**src/rtl/mau_rx_queue.sv**
```systemverilog
// rtl/mau_rx_queue.sv - SPI byte assembler feeding a show-ahead instruction frame FIFO
// Bytes arrive on an asynchronous SPI strobe, are synchronised into clk and packed MSB-first.
module mau_rx_queue #(
   parameter int DATA_W      = 8,
   parameter int FRAME_BYTES = 5,
   parameter int DEPTH       = 4,
   parameter int SYNC_STAGES = 2
) (
   input  logic                              clk,
   input  logic                              rst_n,
   input  logic                              spi_clk,
   input  logic                              spi_w,
   input  logic [DATA_W-1:0]                 mosi,
   output logic [DATA_W*FRAME_BYTES-1:0]     frame_q,
   output logic                              frame_valid,
   input  logic                              frame_ready,
   output logic [$clog2(DEPTH+1)-1:0]        level,
   output logic                              overflow,
   input  logic                              clr_overflow,
   output logic                              frame_abort
);

   localparam int FW = DATA_W * FRAME_BYTES;
   localparam int PW = $clog2(DEPTH);
   localparam int LW = $clog2(DEPTH + 1);
   localparam int CW = (FRAME_BYTES > 1) ? $clog2(FRAME_BYTES) : 1;
   localparam logic [LW-1:0] FULL_LVL = LW'(DEPTH);
   localparam logic [CW-1:0] LAST_CNT = CW'(FRAME_BYTES - 1);

   logic [SYNC_STAGES-1:0] clk_sync;
   logic [SYNC_STAGES-1:0] w_sync;
   logic [DATA_W-1:0]      mosi_sync [SYNC_STAGES];
   logic                   clk_d;
   logic                   w_d;

   // mosi travels through the same depth as spi_clk so the byte is stable at the detected edge
   always_ff @(posedge clk or negedge rst_n) begin
      if (!rst_n) begin
         clk_sync <= '0;
         w_sync   <= '0;
         clk_d    <= 1'b0;
         w_d      <= 1'b0;
         for (int i = 0; i < SYNC_STAGES; i++) mosi_sync[i] <= '0;
      end else begin
         clk_sync     <= {clk_sync[SYNC_STAGES-2:0], spi_clk};
         w_sync       <= {w_sync[SYNC_STAGES-2:0], spi_w};
         mosi_sync[0] <= mosi;
         for (int i = 1; i < SYNC_STAGES; i++) mosi_sync[i] <= mosi_sync[i-1];
         clk_d        <= clk_sync[SYNC_STAGES-1];
         w_d          <= w_sync[SYNC_STAGES-1];
      end
   end

   logic              clk_s;
   logic              w_s;
   logic [DATA_W-1:0] mosi_s;
   logic [CW-1:0]     byte_cnt;
   logic [FW-1:0]     asm_q;
   logic [FW-1:0]     asm_next;
   logic              capture;
   logic              abort_det;
   logic              last_byte;

   assign clk_s     = clk_sync[SYNC_STAGES-1];
   assign w_s       = w_sync[SYNC_STAGES-1];
   assign mosi_s    = mosi_sync[SYNC_STAGES-1];
   assign capture   = clk_s & ~clk_d & w_s;
   assign abort_det = w_d & ~w_s & (byte_cnt != '0);
   assign last_byte = capture & (byte_cnt == LAST_CNT);
   assign asm_next  = (asm_q << DATA_W) | FW'(mosi_s);

   always_ff @(posedge clk or negedge rst_n) begin
      if (!rst_n) begin
         byte_cnt    <= '0;
         asm_q       <= '0;
         frame_abort <= 1'b0;
      end else begin
         frame_abort <= abort_det;
         if (abort_det) begin
            byte_cnt <= '0;
            asm_q    <= '0;
         end else if (capture) begin
            asm_q    <= asm_next;
            byte_cnt <= last_byte ? '0 : byte_cnt + CW'(1);
         end
      end
   end

   logic [FW-1:0] mem [DEPTH];
   logic [PW-1:0] wr_ptr;
   logic [PW-1:0] rd_ptr;
   logic          full;
   logic          pop;
   logic          push;
   logic          drop;

   assign frame_valid = (level != '0);
   assign full        = (level == FULL_LVL);
   assign pop         = frame_valid & frame_ready;
   // a pop in the same cycle frees the slot the full-FIFO push needs
   assign push        = last_byte & (~full | pop);
   assign drop        = last_byte & full & ~pop;
   assign frame_q     = frame_valid ? mem[rd_ptr] : '0;

   always_ff @(posedge clk) begin
      if (push) mem[wr_ptr] <= asm_next;
   end

   always_ff @(posedge clk or negedge rst_n) begin
      if (!rst_n) begin
         wr_ptr   <= '0;
         rd_ptr   <= '0;
         level    <= '0;
         overflow <= 1'b0;
      end else begin
         if (push) wr_ptr <= wr_ptr + PW'(1);
         if (pop)  rd_ptr <= rd_ptr + PW'(1);
         case ({push, pop})
            2'b10:   level <= level + LW'(1);
            2'b01:   level <= level - LW'(1);
            default: level <= level;
         endcase
         if (drop)              overflow <= 1'b1;
         else if (clr_overflow) overflow <= 1'b0;
      end
   end

endmodule

```
**config.mk**
```make
export PLATFORM = asap7
export DESIGN_NAME = mau_rx_queue
export DESIGN_NICKNAME = d
export VERILOG_FILES = /design/src/rtl/mau_rx_queue.sv
export SDC_FILE = /design/constraint.sdc
export NUM_CORES = 1
export LEC_CHECK = 0
export BUFFER_PORTS_ARGS = -buffer_cell BUFx4_ASAP7_75t_R
export CAP_MARGIN = 20
export CORE_MARGIN = 3
export CORE_UTILIZATION = 51
export CORNER = TC
export DETAILED_ROUTE_END_ITERATION = 6
export PLACE_DENSITY_LB_ADDON = 0.12
export REMOVE_ABC_BUFFERS = 1
export SYNTH_ARGS = -nofsm -noshare
export SYNTH_HDL_FRONTEND = slang
export SYNTH_SLANG_ARGS = --single-unit
export TNS_END_PERCENT = 50
```
**constraint.sdc**
```tcl
# times in ps, capacitances in fF
create_clock -name clk -period 780 [get_ports clk]
set_input_delay 78 -clock clk [delete_from_list [all_inputs] [get_ports clk]]
set_output_delay 78 -clock clk [all_outputs]
set_load 2 [all_outputs]
```
**asap7_excerpts/config.mk**
```make
# From asap7/config.mk (excerpt)
# A value set with ?= is a default, which the design's own settings replace.
export DONT_USE_CELLS          = *x1p*_ASAP7* *xp*_ASAP7*
export DONT_USE_CELLS          += SDF* ICG*
export PLACE_DENSITY ?= 0.60
export MIN_ROUTING_LAYER       ?= M2
export MIN_CLK_ROUTING_LAYER   ?= M4
export MAX_ROUTING_LAYER       ?= M7
```
**asap7_excerpts/tech.lef**
```lef
# From asap7/lef/asap7_tech_1x_201209.lef (excerpt)
LAYER M2
  TYPE ROUTING ;
  DIRECTION HORIZONTAL ;
  WIDTH 0.018 ;
  PITCH 0.045 0.036 ;
END M2
LAYER M3
  TYPE ROUTING ;
  DIRECTION VERTICAL ;
  PITCH 0.036 ;
  WIDTH 0.018 ;
END M3
LAYER M4
  TYPE ROUTING ;
  DIRECTION HORIZONTAL ;
  PITCH 0.048 ;
  WIDTH 0.024 ;
END M4
LAYER M5
  TYPE ROUTING ;
  DIRECTION VERTICAL ;
  PITCH 0.048 ;
  WIDTH 0.024 ;
END M5
LAYER M6
  TYPE ROUTING ;
  DIRECTION HORIZONTAL ;
  PITCH 0.064 ;
  WIDTH 0.032 ;
END M6
LAYER M7
  TYPE ROUTING ;
  DIRECTION VERTICAL ;
  PITCH 0.064 ;
  WIDTH 0.032 ;
  TYPE ROUTING ;
  DIRECTION VERTICAL ;
END M7
# From asap7/lef/asap7sc7p5t_28_R_1x_220121a.lef (excerpt)
SITE asap7sc7p5t
  CLASS CORE ;
  SIZE 0.054 BY 0.270 ;
END asap7sc7p5t
```
**asap7_excerpts/setRC.tcl**
```tcl
# From asap7/setRC.tcl (excerpt)
# kohm/um and fF/um, for estimates until the routed wires are extracted.
set_layer_rc -layer M2 -resistance 4.62311E-02 -capacitance 1.84542E-01
set_layer_rc -layer M3 -resistance 3.63251E-02 -capacitance 1.53955E-01
set_layer_rc -layer M4 -resistance 2.03083E-02 -capacitance 1.89434E-01
set_layer_rc -layer M5 -resistance 1.93005E-02 -capacitance 1.71593E-01
set_layer_rc -layer M6 -resistance 1.18619E-02 -capacitance 1.76146E-01
set_layer_rc -layer M7 -resistance 1.25311E-02 -capacitance 1.47030E-01
set_wire_rc -signal -resistance 3.23151E-02 -capacitance 1.73323E-01
set_wire_rc -clock -resistance 5.13971E-02 -capacitance 1.44549E-01
```
**asap7_excerpts/cells.lib**
```liberty
/* Excerpt of the cell library that the flow read, with its values unchanged. It holds, for a
   selection of cell families, the type with the most total area after synthesis (run 1). Some cells
   of the worst setup path after synthesis (run 1) are included. Delay tables are given for some
   arcs of that path. The other tables are samples, cut to their first index points. All files have
   the units and conditions of the first. Everything else is left out. */
/* asap7/lib/NLDM/asap7sc7p5t_INVBUF_RVT_TT_nldm_220122.lib.gz */
library (asap7sc7p5t_INVBUF_RVT_TT_nldm_211120) {
  delay_model : table_lookup;
  capacitive_load_unit (1,ff);
  leakage_power_unit : "1pW";
  time_unit : "1ps";
  voltage_unit : "1V";
  nom_temperature : 25;
  nom_voltage : 0.7;
  operating_conditions (PVT_0P7V_25C) {
    process : 1;
    temperature : 25;
    voltage : 0.7;
  }
  lu_table_template (delay_template_7x7_x1) {
    variable_1 : input_net_transition;
    variable_2 : total_output_net_capacitance;
  }
  cell (BUFx2_ASAP7_75t_R) {
    area : 0.0729;
    leakage_power () {
      value : 136.426;
    }
    pin (Y) {
      direction : output;
      function : "A";
    }
    pin (A) {
      direction : input;
      capacitance : 0.534279;
    }
  }
  cell (INVx1_ASAP7_75t_R) {
    area : 0.04374;
    leakage_power () {
      value : 51.1588;
    }
    pin (Y) {
      direction : output;
      function : "!A";
      timing () {
        related_pin : "A";
        timing_sense : negative_unate;
        timing_type : combinational;
        cell_fall (delay_template_7x7_x1) {
          index_1 ("5, 10, 20, 40, 80, 160, 320");
          index_2 ("0.72, 1.44, 2.88, 5.76, 11.52, 23.04, 46.08");
          values ( \
            "6.00518, 8.39622, 13.0781, 22.4237, 41.1426, 78.379, 153.031", \
            "7.71302, 10.1596, 14.8368, 24.1492, 42.761, 80.0613, 154.617", \
            "10.1061, 13.3743, 18.4017, 27.697, 46.399, 83.5346, 158.105", \
            "13.269, 17.8226, 24.5832, 35.049, 53.655, 90.7296, 165.181", \
            "17.3575, 23.7179, 33.1966, 47.1425, 68.0362, 105.158, 179.514", \
            "22.5185, 31.2389, 44.3655, 63.7283, 92.1292, 134.491, 208.906", \
            "28.6074, 40.4989, 58.5851, 85.3283, 124.678, 182.428, 267.697" \
          );
        }
      }
    }
    pin (A) {
      direction : input;
      capacitance : 0.619928;
    }
  }
}
/* asap7/lib/NLDM/asap7sc7p5t_OA_RVT_TT_nldm_211120.lib.gz */
library (asap7sc7p5t_OA_RVT_TT_nldm_211120) {
  cell (OA21x2_ASAP7_75t_R) {
    area : 0.10206;
    leakage_power () {
      value : 177.822;
    }
    pin (Y) {
      direction : output;
      function : "(A1 * B) + (A2 * B)";
    }
    pin (A1) {
      direction : input;
      capacitance : 0.554684;
    }
    pin (A2) {
      direction : input;
      capacitance : 0.584891;
    }
    pin (B) {
      direction : input;
      capacitance : 0.572654;
    }
  }
}
/* asap7/lib/NLDM/asap7sc7p5t_SEQ_RVT_TT_nldm_220123.lib */
library (asap7sc7p5t_SEQ_RVT_TT_nldm_220123) {
  power_lut_template (passive_power_template_7x1) {
    variable_1 : input_transition_time;
  }
  cell (DFFHQNx1_ASAP7_75t_R) {
    area : 0.2916;
    leakage_power () {
      value : 229.737;
    }
    pin (QN) {
      direction : output;
      function : "IQN";
    }
    pin (CLK) {
      direction : input;
      capacitance : 0.474736;
      internal_power () {
        when : "(!D * !QN)";
        fall_power (passive_power_template_7x1) {
          index_1 ("5, 10");
          values ( \
            "0.573837, 0.570405" \
          );
        }
      }
    }
    pin (D) {
      direction : input;
      capacitance : 0.558822;
    }
    ff (IQN,IQNN) {
      clocked_on : "CLK";
      next_state : "!D";
    }
  }
}
/* asap7/lib/NLDM/asap7sc7p5t_SIMPLE_RVT_TT_nldm_211120.lib.gz */
library (asap7sc7p5t_SIMPLE_RVT_TT_nldm_211120) {
  lu_table_template (delay_template_7x7_x1) {
    variable_1 : input_net_transition;
    variable_2 : total_output_net_capacitance;
  }
  cell (AND3x2_ASAP7_75t_R) {
    area : 0.10206;
    pin (Y) {
      direction : output;
      function : "(A * B * C)";
      timing () {
        related_pin : "B";
        timing_sense : positive_unate;
        timing_type : combinational;
        cell_fall (delay_template_7x7_x1) {
          index_1 ("5, 10, 20, 40, 80, 160, 320");
          index_2 ("1.44, 2.88, 5.76, 11.52, 23.04, 46.08, 92.16");
          values ( \
            "16.9553, 19.8918, 25.0003, 34.5848, 53.4167, 90.9173, 165.796", \
            "18.847, 21.6752, 26.7911, 36.3883, 55.2168, 92.7217, 167.61", \
            "22.4304, 25.3431, 30.47, 39.9331, 58.9039, 96.4113, 171.303", \
            "28.5514, 31.5781, 36.7727, 46.3857, 65.224, 102.691, 177.595", \
            "36.8489, 40.1069, 45.4932, 55.1912, 74.0756, 111.565, 186.444", \
            "48.0033, 51.6298, 57.3868, 67.2389, 86.1811, 123.704, 198.552", \
            "62.7836, 66.9423, 73.2449, 83.6637, 102.634, 140.023, 215.046" \
          );
        }
      }
    }
    pin (A) {
      direction : input;
      capacitance : 0.590458;
    }
    pin (B) {
      direction : input;
      capacitance : 0.550805;
    }
    pin (C) {
      direction : input;
      capacitance : 0.584114;
    }
  }
  cell (NAND2x1_ASAP7_75t_R) {
    area : 0.08748;
    leakage_power () {
      value : 91.2355;
    }
    pin (Y) {
      direction : output;
      function : "(!A) + (!B)";
    }
    pin (A) {
      direction : input;
      capacitance : 0.990183;
    }
    pin (B) {
      direction : input;
      capacitance : 0.990331;
    }
  }
}
```
=== Use of the excerpt's cells after synthesis (run 1) ===
{| class="wikitable"
|+ Instances and area
! cell !! count !! area (um2)
|-
| DFFHQNx1 || 160 || 46.656
|-
| NAND2x1 || 251 || 21.957
|-
| OA21x2 || 182 || 18.575
|-
| INVx1 || 140 || 6.124
|-
| BUFx2 || 62 || 4.520
|-
| AND3x2 || 1 || 0.102
|-
| types not in the excerpt (23) || 293 || 50.928
|-
| all cells || 1089 || 148.862
|}

=== Worst setup path after synthesis (run 1), arc by arc ===
OpenSTA, ideal clock, no wires.

* Path kind: input -> register
* Input arrival: 78.0 ps

{| class="wikitable"
|+ Arcs
! cell !! arc !! transitions !! slew at the input (ps) !! fanout !! load (fF) !! cell delay (ps) !! output arrival (ps)
|-
| BUFx2 || A to Y || rise to rise || 0.0 || 10 || 6.16 || 25.5 || 103.5
|-
| INVx1 || A to Y || rise to fall || 30.6 || 2 || 1.09 || 13.8 || 117.3
|-
| AND3x2 || B to Y || fall to fall || 14.9 || 7 || 4.97 || 27.2 || 144.5
|-
| OR4x1 || D to Y || fall to fall || 20.6 || 1 || 1.20 || 42.4 || 186.9
|-
| BUFx6f || A to Y || fall to fall || 18.0 || 9 || 7.47 || 23.9 || 210.8
|-
| BUFx6f || A to Y || fall to fall || 13.3 || 10 || 9.88 || 23.8 || 234.6
|-
| AND2x4 || B to Y || fall to fall || 15.9 || 1 || 1.13 || 20.2 || 254.8
|-
| AOI21x1 || B to Y || fall to rise || 7.3 || 1 || 0.56 || 10.3 || 265.1
|}

* Arrival time: 265.1 ps
* Required time: 758.8 ps
* Slack: 493.7 ps

==> metrics.md, run 1 <==
| Metric | Value |
|---|---|
| Initial Utilization | `0.523` |
| Core Area | `285 sq um` |
| Layout fillers | `around 1.5k` |
| Pre-antenna DRT Iters | `3` |
| Final setup viols | `0` |
| Ports | `60` |
| Synth top area cells | `DFFHQNx1, DFFASRHQNx1, NAND2x1, OA21x2, OA211x2` |
| Via density per instance | `6.74` |
| M3 wire len | `1260 um` |
| Worst hold-check path type | `in -> async` |
| Ratio of cells with drive above 1 in the final layout | `0.388` |
| Clock Latency Late Sink | `97 ps` |
| Crit path max fanout | `between 70 and 80` |
| Unique masters post-synth | `29` |
| Number of antenna diodes | `0` |
| MaxCap Viol Count | `0` |
| Layout Nets | `between 1k and 1.5k` |
| Die Span Y | `23.1 um` |
| Mapped Cells | `around 1.1k` |
| Gr usage total | `0.0599` |
| Die area | `about 530 sq um` |
| Die X | `roughly 23 um` |
| Final instance area | `164 sq um` |
| Period minus WS final | `486 ps` |
| Status | `finished clean` |
| DR iter-0 viols | `179` |
| Root buffer cell | `BUFx4` |
| Pre-CTS WS | `311 ps` |
| Area delta synth->final | `9.93%` |
| FF+latch count, synth | `226` |
| Yosys warning count | `1` |
| Post-synth top area cell | `DFFHQNx1` |
| Via count | `8968` |
| Setup TNS | `0 ps` |
| Clock slew at reported path FFs | `around 16 ps` |
| Setup crit end kind | `output port` |
| R2R Setup Slk | `306 ps` |
| Final ANT Viol Nets | `0` |
| Req. time, crit path | `702 ps` |
| Synthesized cell area | `~150 sq um` |
| GPL Wtd Cong | `0.515` |
| DR DRC count | `0` |
| Worst reg-to-reg path cell count | `6` |
| CTS Buf Count | `27` |
| RSZ-0062 raised after global routing | `false` |
| CTS tree | `built` |
| Static Leak | `143 nW` |
| Seq/Total Area, Yosys | `0.481` |
| Setup Buffers After CTS | `0` |
| Commonest cells after routing, fill and taps aside | `NAND2x1, OA21x2, DFFHQNx1, INVx1, OA211x2` |
| Commonest non-fill, non-tap cell in the layout | `NAND2x1` |
| Relative slew slack | `0.204` |
| Vias in the first global route | `8153` |
| Clock Path Buffers | `3` |
| Final Max Slew Viols | `0` |
| Power per cell area | `between 8000 and 9000 nW/um^2` |
| Clock tree sinks | `226` |
| Detailed Place HPWL | `1530 um` |
| Pin count of the biggest net entering global routing | `90` |
| # rows | `slightly above 60` |
| Port Buffer Count | `59` |
| Startpoint Class | `flip-flop` |
| Worst EP arrival | `408 ps` |
| M4 routed WL | `between 200 and 250 um` |
| Worst reg2reg startpoint | `byte_cnt[1]` |
| Hold Violations, Final | `0` |
| Worst VDD drop | `2.87 mV` |
| Skew final | `6.84 ps` |
| Top-area cell type share of the netlist area | `0.313` |
| Tcrit/Tclk final | `0.623` |
| DR WL/cell | `2.01 um` |
| Setup slack after layout | `between 200 and 300 ps` |
| FF-to-FF End | `mem[2][23]` |
| Synth Area per Inst | `0.137 sq um` |
| Wire length on M2 | `~1100 um` |
| Placed Area | `155 sq um` |
| Worst setup path category | `reg -> out` |
| Gr ovfl total | `0` |
| Max Freq | `2.06 GHz` |
| WL final | `2680 um` |
| H-tree depth | `1` |
| Worst-Margin Slew | `255 ps` |
| First-pass GRT wire length | `approximately 4200 um` |
-- stage by stage --
step / util / total power [mW] / hold WS, ps / instances
after CTS: 0.573 / 1.34 / 0.274 / 1323
after global placement: 0.545 / 1.06 / 46.7 / 1263
final: 0.575 / 1.33 / 12.2 / 1331
after global routing: 0.575 / 1.38 / 4.66 / 1331
after floorplan: - / 0.974 / 46.6 / 1069
after detailed placement: 0.545 / 1.06 / 47.3 / 1263
-- registers in the layout (all words and copies together) (netlist names) --
name and count:
mosi_sync 8, level 3, rd_ptr 2, mosi_s 8, frame_abort 1, mem 160, byte_cnt 3, wr_ptr 2
w_d 1, clk_d 1, asm_q 32, w_sync 2, clk_sync 2, overflow 1
-- cell type report --
type                            count  area (sq um)  share of cell area
Clock buffer                       48          7.12              0.0435
Inverter                          140          6.12              0.0374
Multi-Input combinational cell    637          63.6               0.389
Sequential cell                   226          71.7               0.438
Tap cell                          124          3.62              0.0221
Tie cell                           66          2.89              0.0176
Timing Repair Buffer               90          8.62              0.0527
-- layer usage --
layer,up-vias,GRT usage,share of wire
M1,3659,-,-
M2,4938,0.143,0.43
M3,311,0.118,0.47
M4,60,0.0193,0.079
M5,0,0.0104,0.023
M6,0,0,0
M7,-,0,0
-- critical path, cell delays in order, from the launching register on --
cell and delay [ps]:
DFFASRHQNx1 65, BUFx3 74, OA211x2 74, OA21x2 26
BUFx4 28
-- cells by family after synthesis --
group           synth area share
compound gates             0.235
simple gates               0.187
flops                      0.481
buf+inv                   0.0909
xor+xnor                 0.00539
other cells             0.000294
-- worst max path at each step --
stage | startpoint | endpoint | slack, ps | cells after the start
floorplan | rd_ptr[0] | frame_q[0] | 10 | 2
global placement | byte_cnt[1] | mem[2][7] | 317 | 6
detailed placement | byte_cnt[1] | mem[2][23] | 311 | 6
CTS | rd_ptr[0] | frame_q[21] | 304 | 5
global route | rd_ptr[0] | frame_q[11] | 275 | 5
finish | rd_ptr[0] | frame_q[29] | 294 | 4
-- cells in the mapped netlist --
master and count:
NOR2x2 1, XNOR2x2 5, OA211x2 112, NAND3x1 1
AND4x1 2, BUFx6f 15, NOR2x1 5, BUFx2 62
DFFHQNx1 160, AND3x1 8, AO22x1 1, BUFx3 8
AO32x1 1, AND3x2 1, AND2x2 21, TIEHIx1 1
OR3x1 5, OR5x1 1, OA21x2 182, NOR3x1 2
AND2x4 6, AOI211x1 1, OR4x1 3, DFFASRHQNx1 66
AOI21x1 24, OR2x2 2, INVx1 140, AO21x1 2
NAND2x1 251
-- timing repair --
item / in CTS / in global routing
setup endpoints to repair: 0 / 0
hold buffers: 12 / 8
endpoints found under the hold margin: 10 / 8
resized for setup: 0 / 0
-- power by group --
group | internal (mW) | switching, mW | total (mW)
Combinational | 0.288 | 0.239 | 0.528
Clock | 0.168 | 0.120 | 0.288
Sequential | 0.457 | 0.0589 | 0.516
Total | 0.913 | 0.418 | 1.33
Note: power is estimated with default switching activity, not from simulation.
==> run 2, diff against run 1 <==
==> constraint.sdc (replaced) <==
# times in ps, capacitances in fF
create_clock -name clk -period 467 [get_ports clk]
set_input_delay 46.7 -clock clk [delete_from_list [all_inputs] [get_ports clk]]
set_output_delay 46.7 -clock clk [all_outputs]
set_load 2 [all_outputs]
==> run 2 against run 1 <==
  * Die area is the same
  * Setup slack got worse by 280 ps
  * Worst hold slack lost 4.9 ps
  * Via count up 1.5%
  * Register-to-register slack got worse by 220 ps
  * Sequential power rose by 67%
  * Cell area is 0.78% higher
  * Final cell count is 1.5% higher
  * Total power is 66% higher
==> metrics.md, run 2 (same netlist as run 1, synthesis figures left out) <==
| Metric | Value |
|---|---|
| Worst reg-to-reg path cell count | `6` |
| Core Area | `285 sq um` |
| RSZ-0062 raised after global routing | `false` |
| Non-Filler Instances | `1351` |
| Static Leak | `144 nW` |
| Setup TNS | `0 ps` |
| Period minus WS final | `448 ps` |
| DR WL/cell | `1.98 um` |
| Setup crit end kind | `output port` |
| Gr ovfl total | `0` |
| Commonest cells after routing, fill and taps aside | `NAND2x1, OA21x2, DFFHQNx1, INVx1, OA211x2` |
| Placed Area | `approximately 160 sq um` |
| Uppermost layer routed | `M5` |
| DR iter-0 viols | `187` |
| CTS Buf Count | `27` |
| Top flop regs | `mem: 160 flops, asm_q: 32 flops` |
| R2R Setup Slk | `85 ps` |
| Ports | `60` |
| Ratio of cells with drive above 1 in the final layout | `0.398` |
| Worst VDD drop | `4.32 mV` |
| Hold Violations, Final | `0` |
| Final Core Density | `0.579` |
| Crit path max fanout | `125` |
| First-pass GRT wire length | `4220 um` |
| Clock tree sinks | `226` |
| Layout Nets | `1223` |
| Relative slew slack | `0.275` |
| Pre-CTS WS | `99.6 ps` |
| # rows | `between 60 and 70` |
| Final ANT Viol Nets | `0` |
| Status | `finished clean` |
| Initial Utilization | `0.523` |
| Root buffer cell | `BUFx4` |
| Clock Latency Late Sink | `around 98 ps` |
| Commonest non-fill, non-tap cell in the layout | `NAND2x1` |
| Die X | `23.1 um` |
| Wire length on M2 | `1160 um` |
| Skew final | `about 8.3 ps` |
| Clock slew at reported path FFs | `around 16 ps` |
| Cells after DPL | `~1.3k` |
| Startpoint Class | `flip-flop` |
| H-tree depth | `1` |
| Power per cell area | `13400 nW/um^2` |
| Final setup viols | `0` |
| Gr usage total | `0.0596` |
| CTS tree | `built` |
| Worst setup path category | `reg -> out` |
| Via count | `approximately 9.1k` |
| Worst EP arrival | `402 ps` |
| Pre-antenna DRT Iters | `4` |
| Largest Register | `mem` |
| Footprint of the multi-input gates | `63.6 sq um` |
| Max FFs per register | `between 150 and 200` |
| M4 routed WL | `227 um` |
| Worst hold-check path type | `in -> async` |
| Final instance area | `165 sq um` |
| FF-to-FF End | `mem[0][28]` |
| Setup slack after layout | `18.7 ps` |
| M3 wire len | `between 1000 and 1500 um` |
| Worst reg2reg startpoint | `byte_cnt[1]` |
| DR DRC count | `0` |
| Clock Path Buffers | `3` |
| MaxCap Viol Count | `0` |
| Number of antenna diodes | `0` |
| CTS resizes | `0` |
| Tcrit/Tclk final | `0.960` |
| Vias in the first global route | `8145` |
| Final Max Slew Viols | `0` |
| Die area | `533 sq um` |
| Max Freq | `2.23 GHz` |
| Worst-Margin Slew | `232 ps` |
| Layout fillers | `1469` |
| Port Buffer Count | `59` |
| Req. time, crit path | `420 ps` |
| Storage cell area | `71.7 sq um` |
| Pin count of the biggest net entering global routing | `126` |
| Detailed Place HPWL | `1550 um` |
| Via density per instance | `~6.7` |
| Area delta synth->final | `10.8%` |
| WL final | `2680 um` |
| GPL Wtd Cong | `around 0.51` |
| Die Span Y | `23.1 um` |
## run 2: cell count changes in the layout (fill, tap and decap cells not counted)
cell    before  now
BUFx10       4    3
BUFx2       25   49
BUFx3        8   13
BUFx4       64   62
BUFx4f       9    0
BUFx6f       3    2
BUFx8       25   29
## run 2: critical path, stage by stage, from the launching register on
cell	delay, ps
DFFASRHQNx1	65
BUFx10	44
OA211x2	74
OA21x2	26
BUFx4	27
## run 2: power breakdown
part / internal [mW] / switching [mW]
combinational: 0.484 / 0.398
clock: 0.264 / 0.196
sequential: 0.763 / 0.0993
total: 1.51 / 0.693
## run 2: cell type report
class / count / share of cell area
Tap cell: 124 / 0.0219
Multi-Input combinational cell: 637 / 0.386
Sequential cell: 226 / 0.435
Timing Repair Buffer: 111 / 0.0623
Clock buffer: 47 / 0.0408
Tie cell: 66 / 0.0175
Inverter: 140 / 0.0371
## run 2: how the worst max path moves through the flow
stage	startpoint	depth (start not counted)	end
after global routing	rd_ptr[1]	5	frame_q[12]
final	rd_ptr[0]	4	frame_q[35]
after detailed placement	byte_cnt[1]	6	mem[0][37]
after floorplan	rd_ptr[0]	2	frame_q[0]
after global placement	byte_cnt[1]	6	mem[2][25]
after CTS	rd_ptr[1]	5	frame_q[12]
## run 2: what timing repair did
item	4_1_cts	5_1_grt
setup buffers	0	0
hold buffers	36	0
hold endpoints to repair	78	0
## run 2: through the flow
stage / power [mW] / hold slack, ps
after floorplan: 1.59 / 25.5
after global placement: 1.76 / 46.8
after detailed placement: 1.77 / 47.0
after CTS: 2.22 / 3.66
after global routing: 2.29 / 1.16
final: 2.20 / 7.35
## run 2: metal layers
metal | vias to the layer above | track usage
M4 | 65 | 0.0197
M5 | 0 | 0.0104
M1 | 3700 | -
M6 | 0 | 0
M2 | 5044 | 0.145
M7 | - | 0
M3 | 290 | 0.115
==> run 3, diff against run 2 <==
--- a/config.mk
+++ b/config.mk
@@ -10,6 +10,7 @@
 export CORE_MARGIN = 3
 export CORE_UTILIZATION = 51
 export CORNER = TC
+export CTS_BUF_LIST = BUFx16f_ASAP7_75t_R
 export DETAILED_ROUTE_END_ITERATION = 6
 export PLACE_DENSITY_LB_ADDON = 0.12
 export REMOVE_ABC_BUFFERS = 1
==> constraint.sdc (replaced) <==
# times in ps, capacitances in fF
create_clock -name clk -period 520 [get_ports clk]
set_input_delay 52 -clock clk [delete_from_list [all_inputs] [get_ports clk]]
set_output_delay 52 -clock clk [all_outputs]
set_load 2 [all_outputs]
==> run 3 against run 2 <==
  * Non-clock buffer count is 27 lower
  * Utilization is 1.2 points lower
  * First-iteration DRC count is 2.7% higher
  * Sequential share of layout area is 0.93 points higher
  * Die area stayed put
  * Via count is 1.6% lower
  * Register-to-register slack better by 59 ps
  * Cell area is 2.1% lower
  * Critical endpoint unchanged
  * Largest cell class unchanged
  * Largest power group unchanged
==> metrics.md, run 3 (same netlist as run 1, synthesis figures left out) <==
| Metric | Value |
|---|---|
| DR iter-0 viols | `between 150 and 200` |
| Setup crit end | `frame_q[35]` |
| Worst reg2reg startpoint | `byte_cnt[1]` |
| Hold Violations, Final | `0` |
| Final Max Slew Viols | `0` |
| Ratio of cells with drive above 1 in the final layout | `0.370` |
| Tcrit/Tclk final | `0.790` |
| Clock Path Buffers | `3` |
| Static Leak | `141 nW` |
| CTS Buf Count | `14` |
| Power per cell area | `between 10000 and 15000 nW/um^2` |
| H-tree depth | `1` |
| GPL Wtd Cong | `roughly 0.5` |
| Largest Register | `mem` |
| Skew final | `6.43 ps` |
| Max FFs per register | `between 150 and 200` |
| Clock tree sinks | `226` |
| Port Buffer Count | `59` |
| Final ANT Viol Nets | `0` |
| Cells after DPL | `1267` |
| Gr ovfl total | `0` |
| R2R Setup Slk | `144 ps` |
| Detailed Place HPWL | `about 1600 um` |
| Clock slew at reported path FFs | `16 ps` |
| Non-Filler Instances | `1301` |
| First-pass GRT wire length | `a little over 4000 um` |
| Worst EP arrival | `359 ps` |
| Worst setup path category | `reg -> out` |
| Worst hold-check path type | `in -> reg` |
| Layout fillers | `1488` |
| Worst VDD drop | `4.02 mV` |
| Final setup viols | `0` |
| Wire length on M2 | `1130 um` |
| Layout Nets | `~1.2k` |
| Storage cell area | `71.7 sq um` |
| Gr usage total | `0.0578` |
| Worst reg-to-reg path cell count | `6` |
| Die X | `23.1 um` |
| Clock Latency Late Sink | `68 ps` |
| CTS resizes | `0` |
| RSZ-0062 raised after global routing | `false` |
| FF-to-FF End | `mem[0][35]` |
| Ports | `60` |
| Req. time, crit path | `between 400 and 500 ps` |
| Number of antenna diodes | `0` |
| Setup crit end kind | `output port` |
| Startpoint Class | `flip-flop` |
| Max Freq | `2.43 GHz` |
| Post-CTS Hold Fix Bufs | `10` |
| Crit path max fanout | `117` |
| Worst-Margin Slew | `264 ps` |
| Via count | `between 8k and 9k` |
| Critical Path Start | `rd_ptr[0]` |
| Via density per instance | `6.88` |
| Area delta synth->final | `8.47%` |
| MaxCap Viol Count | `0` |
| Die area | `533 sq um` |
| Die Span Y | `23.1 um` |
| Status | `finished clean` |
| M4 routed WL | `204 um` |
| Vias in the first global route | `7766` |
| Pin count of the biggest net entering global routing | `118` |
| Hold_sp | `spi_w` |
| Initial Utilization | `0.523` |
| Relative slew slack | `0.175` |
| Footprint of the multi-input gates | `63.6 sq um` |
| Period minus WS final | `411 ps` |
| Pre-antenna DRT Iters | `4` |
| Hold Slack | `around 8.6 ps` |
| # rows | `between 60 and 70` |
| Root buffer cell | `BUFx16f` |
| M3 wire len | `1260 um` |
| WL final | `~2600 um` |
| CTS tree | `built` |
| Top flop regs | `mem: 160 flops, asm_q: 32 flops` |
| DR WL/cell | `2.03 um` |
| Commonest cells after routing, fill and taps aside | `NAND2x1, OA21x2, DFFHQNx1, INVx1, OA211x2` |
| Core Area | `about 280 sq um` |
| Setup Buffers After CTS | `0` |
| Commonest non-fill, non-tap cell in the layout | `NAND2x1` |
| DR DRC count | `0` |
[run 3: changes by cell type in the layout (fill, tap and decap cells not counted), sizes merged]
cell / before / now
BUF: 158 / 99
INV: 140 / 149
[run 3: per-stage QoR]
stage | setup slack, ps | utilization | total power, mW | setup TNS [ps] | cell area (sq um)
global route | 99.2 | 0.567 | 2.02 | 0 | 161
finish | 109 | 0.567 | 1.95 | 0 | 161
CTS | 109 | 0.567 | 1.97 | 0 | 161
global placement | 157 | 0.546 | 1.59 | 0 | 155
detailed placement | 153 | 0.546 | 1.59 | 0 | 155
floorplan | -224 | - | 1.45 | -9553 | 144
[run 3: worst min-delay path by stage]
stage                    to  slack [ps]  cells past startpoint
2_1_floorplan      asm_q[0]          31                      0
3_3_place_gp      mosi_s[0]          47                      1
3_5_place_dp    clk_sync[1]          47                      1
4_1_cts        mosi_sync[9]           4                      2
5_1_grt         clk_sync[0]           4                      2
6_report          w_sync[0]           9                      2
[run 3: worst max-delay path, stage by stage (launching register included)]
cell         delay, ps
DFFASRHQNx1         65
BUFx6f              58
OA211x2             71
OA21x2              26
BUFx4               27
[run 3: report_power, final]
group	internal, mW	switching [mW]
Sequential	0.685	0.0892
Clock	0.204	0.180
Combinational	0.431	0.359
[run 3: final cells by class]
class	instances	area share
Clock buffer	15	0.0298
Inverter	140	0.0379
Multi-Input combinational cell	637	0.394
Timing Repair Buffer	84	0.0510
Tie cell	66	0.0179
Clock inverter	9	0.00316
Sequential cell	226	0.444
Tap cell	124	0.0224
[run 3: metal layers]
metal / track usage / vias up / part of all wire
M1: - / 3610 / -
M2: 0.140 / 4977 / 0.43
M3: 0.114 / 320 / 0.48
M4: 0.0174 / 50 / 0.077
M5: 0.00849 / 0 / 0.015
M6: 0 / 0 / 0
M7: 0 / - / 0
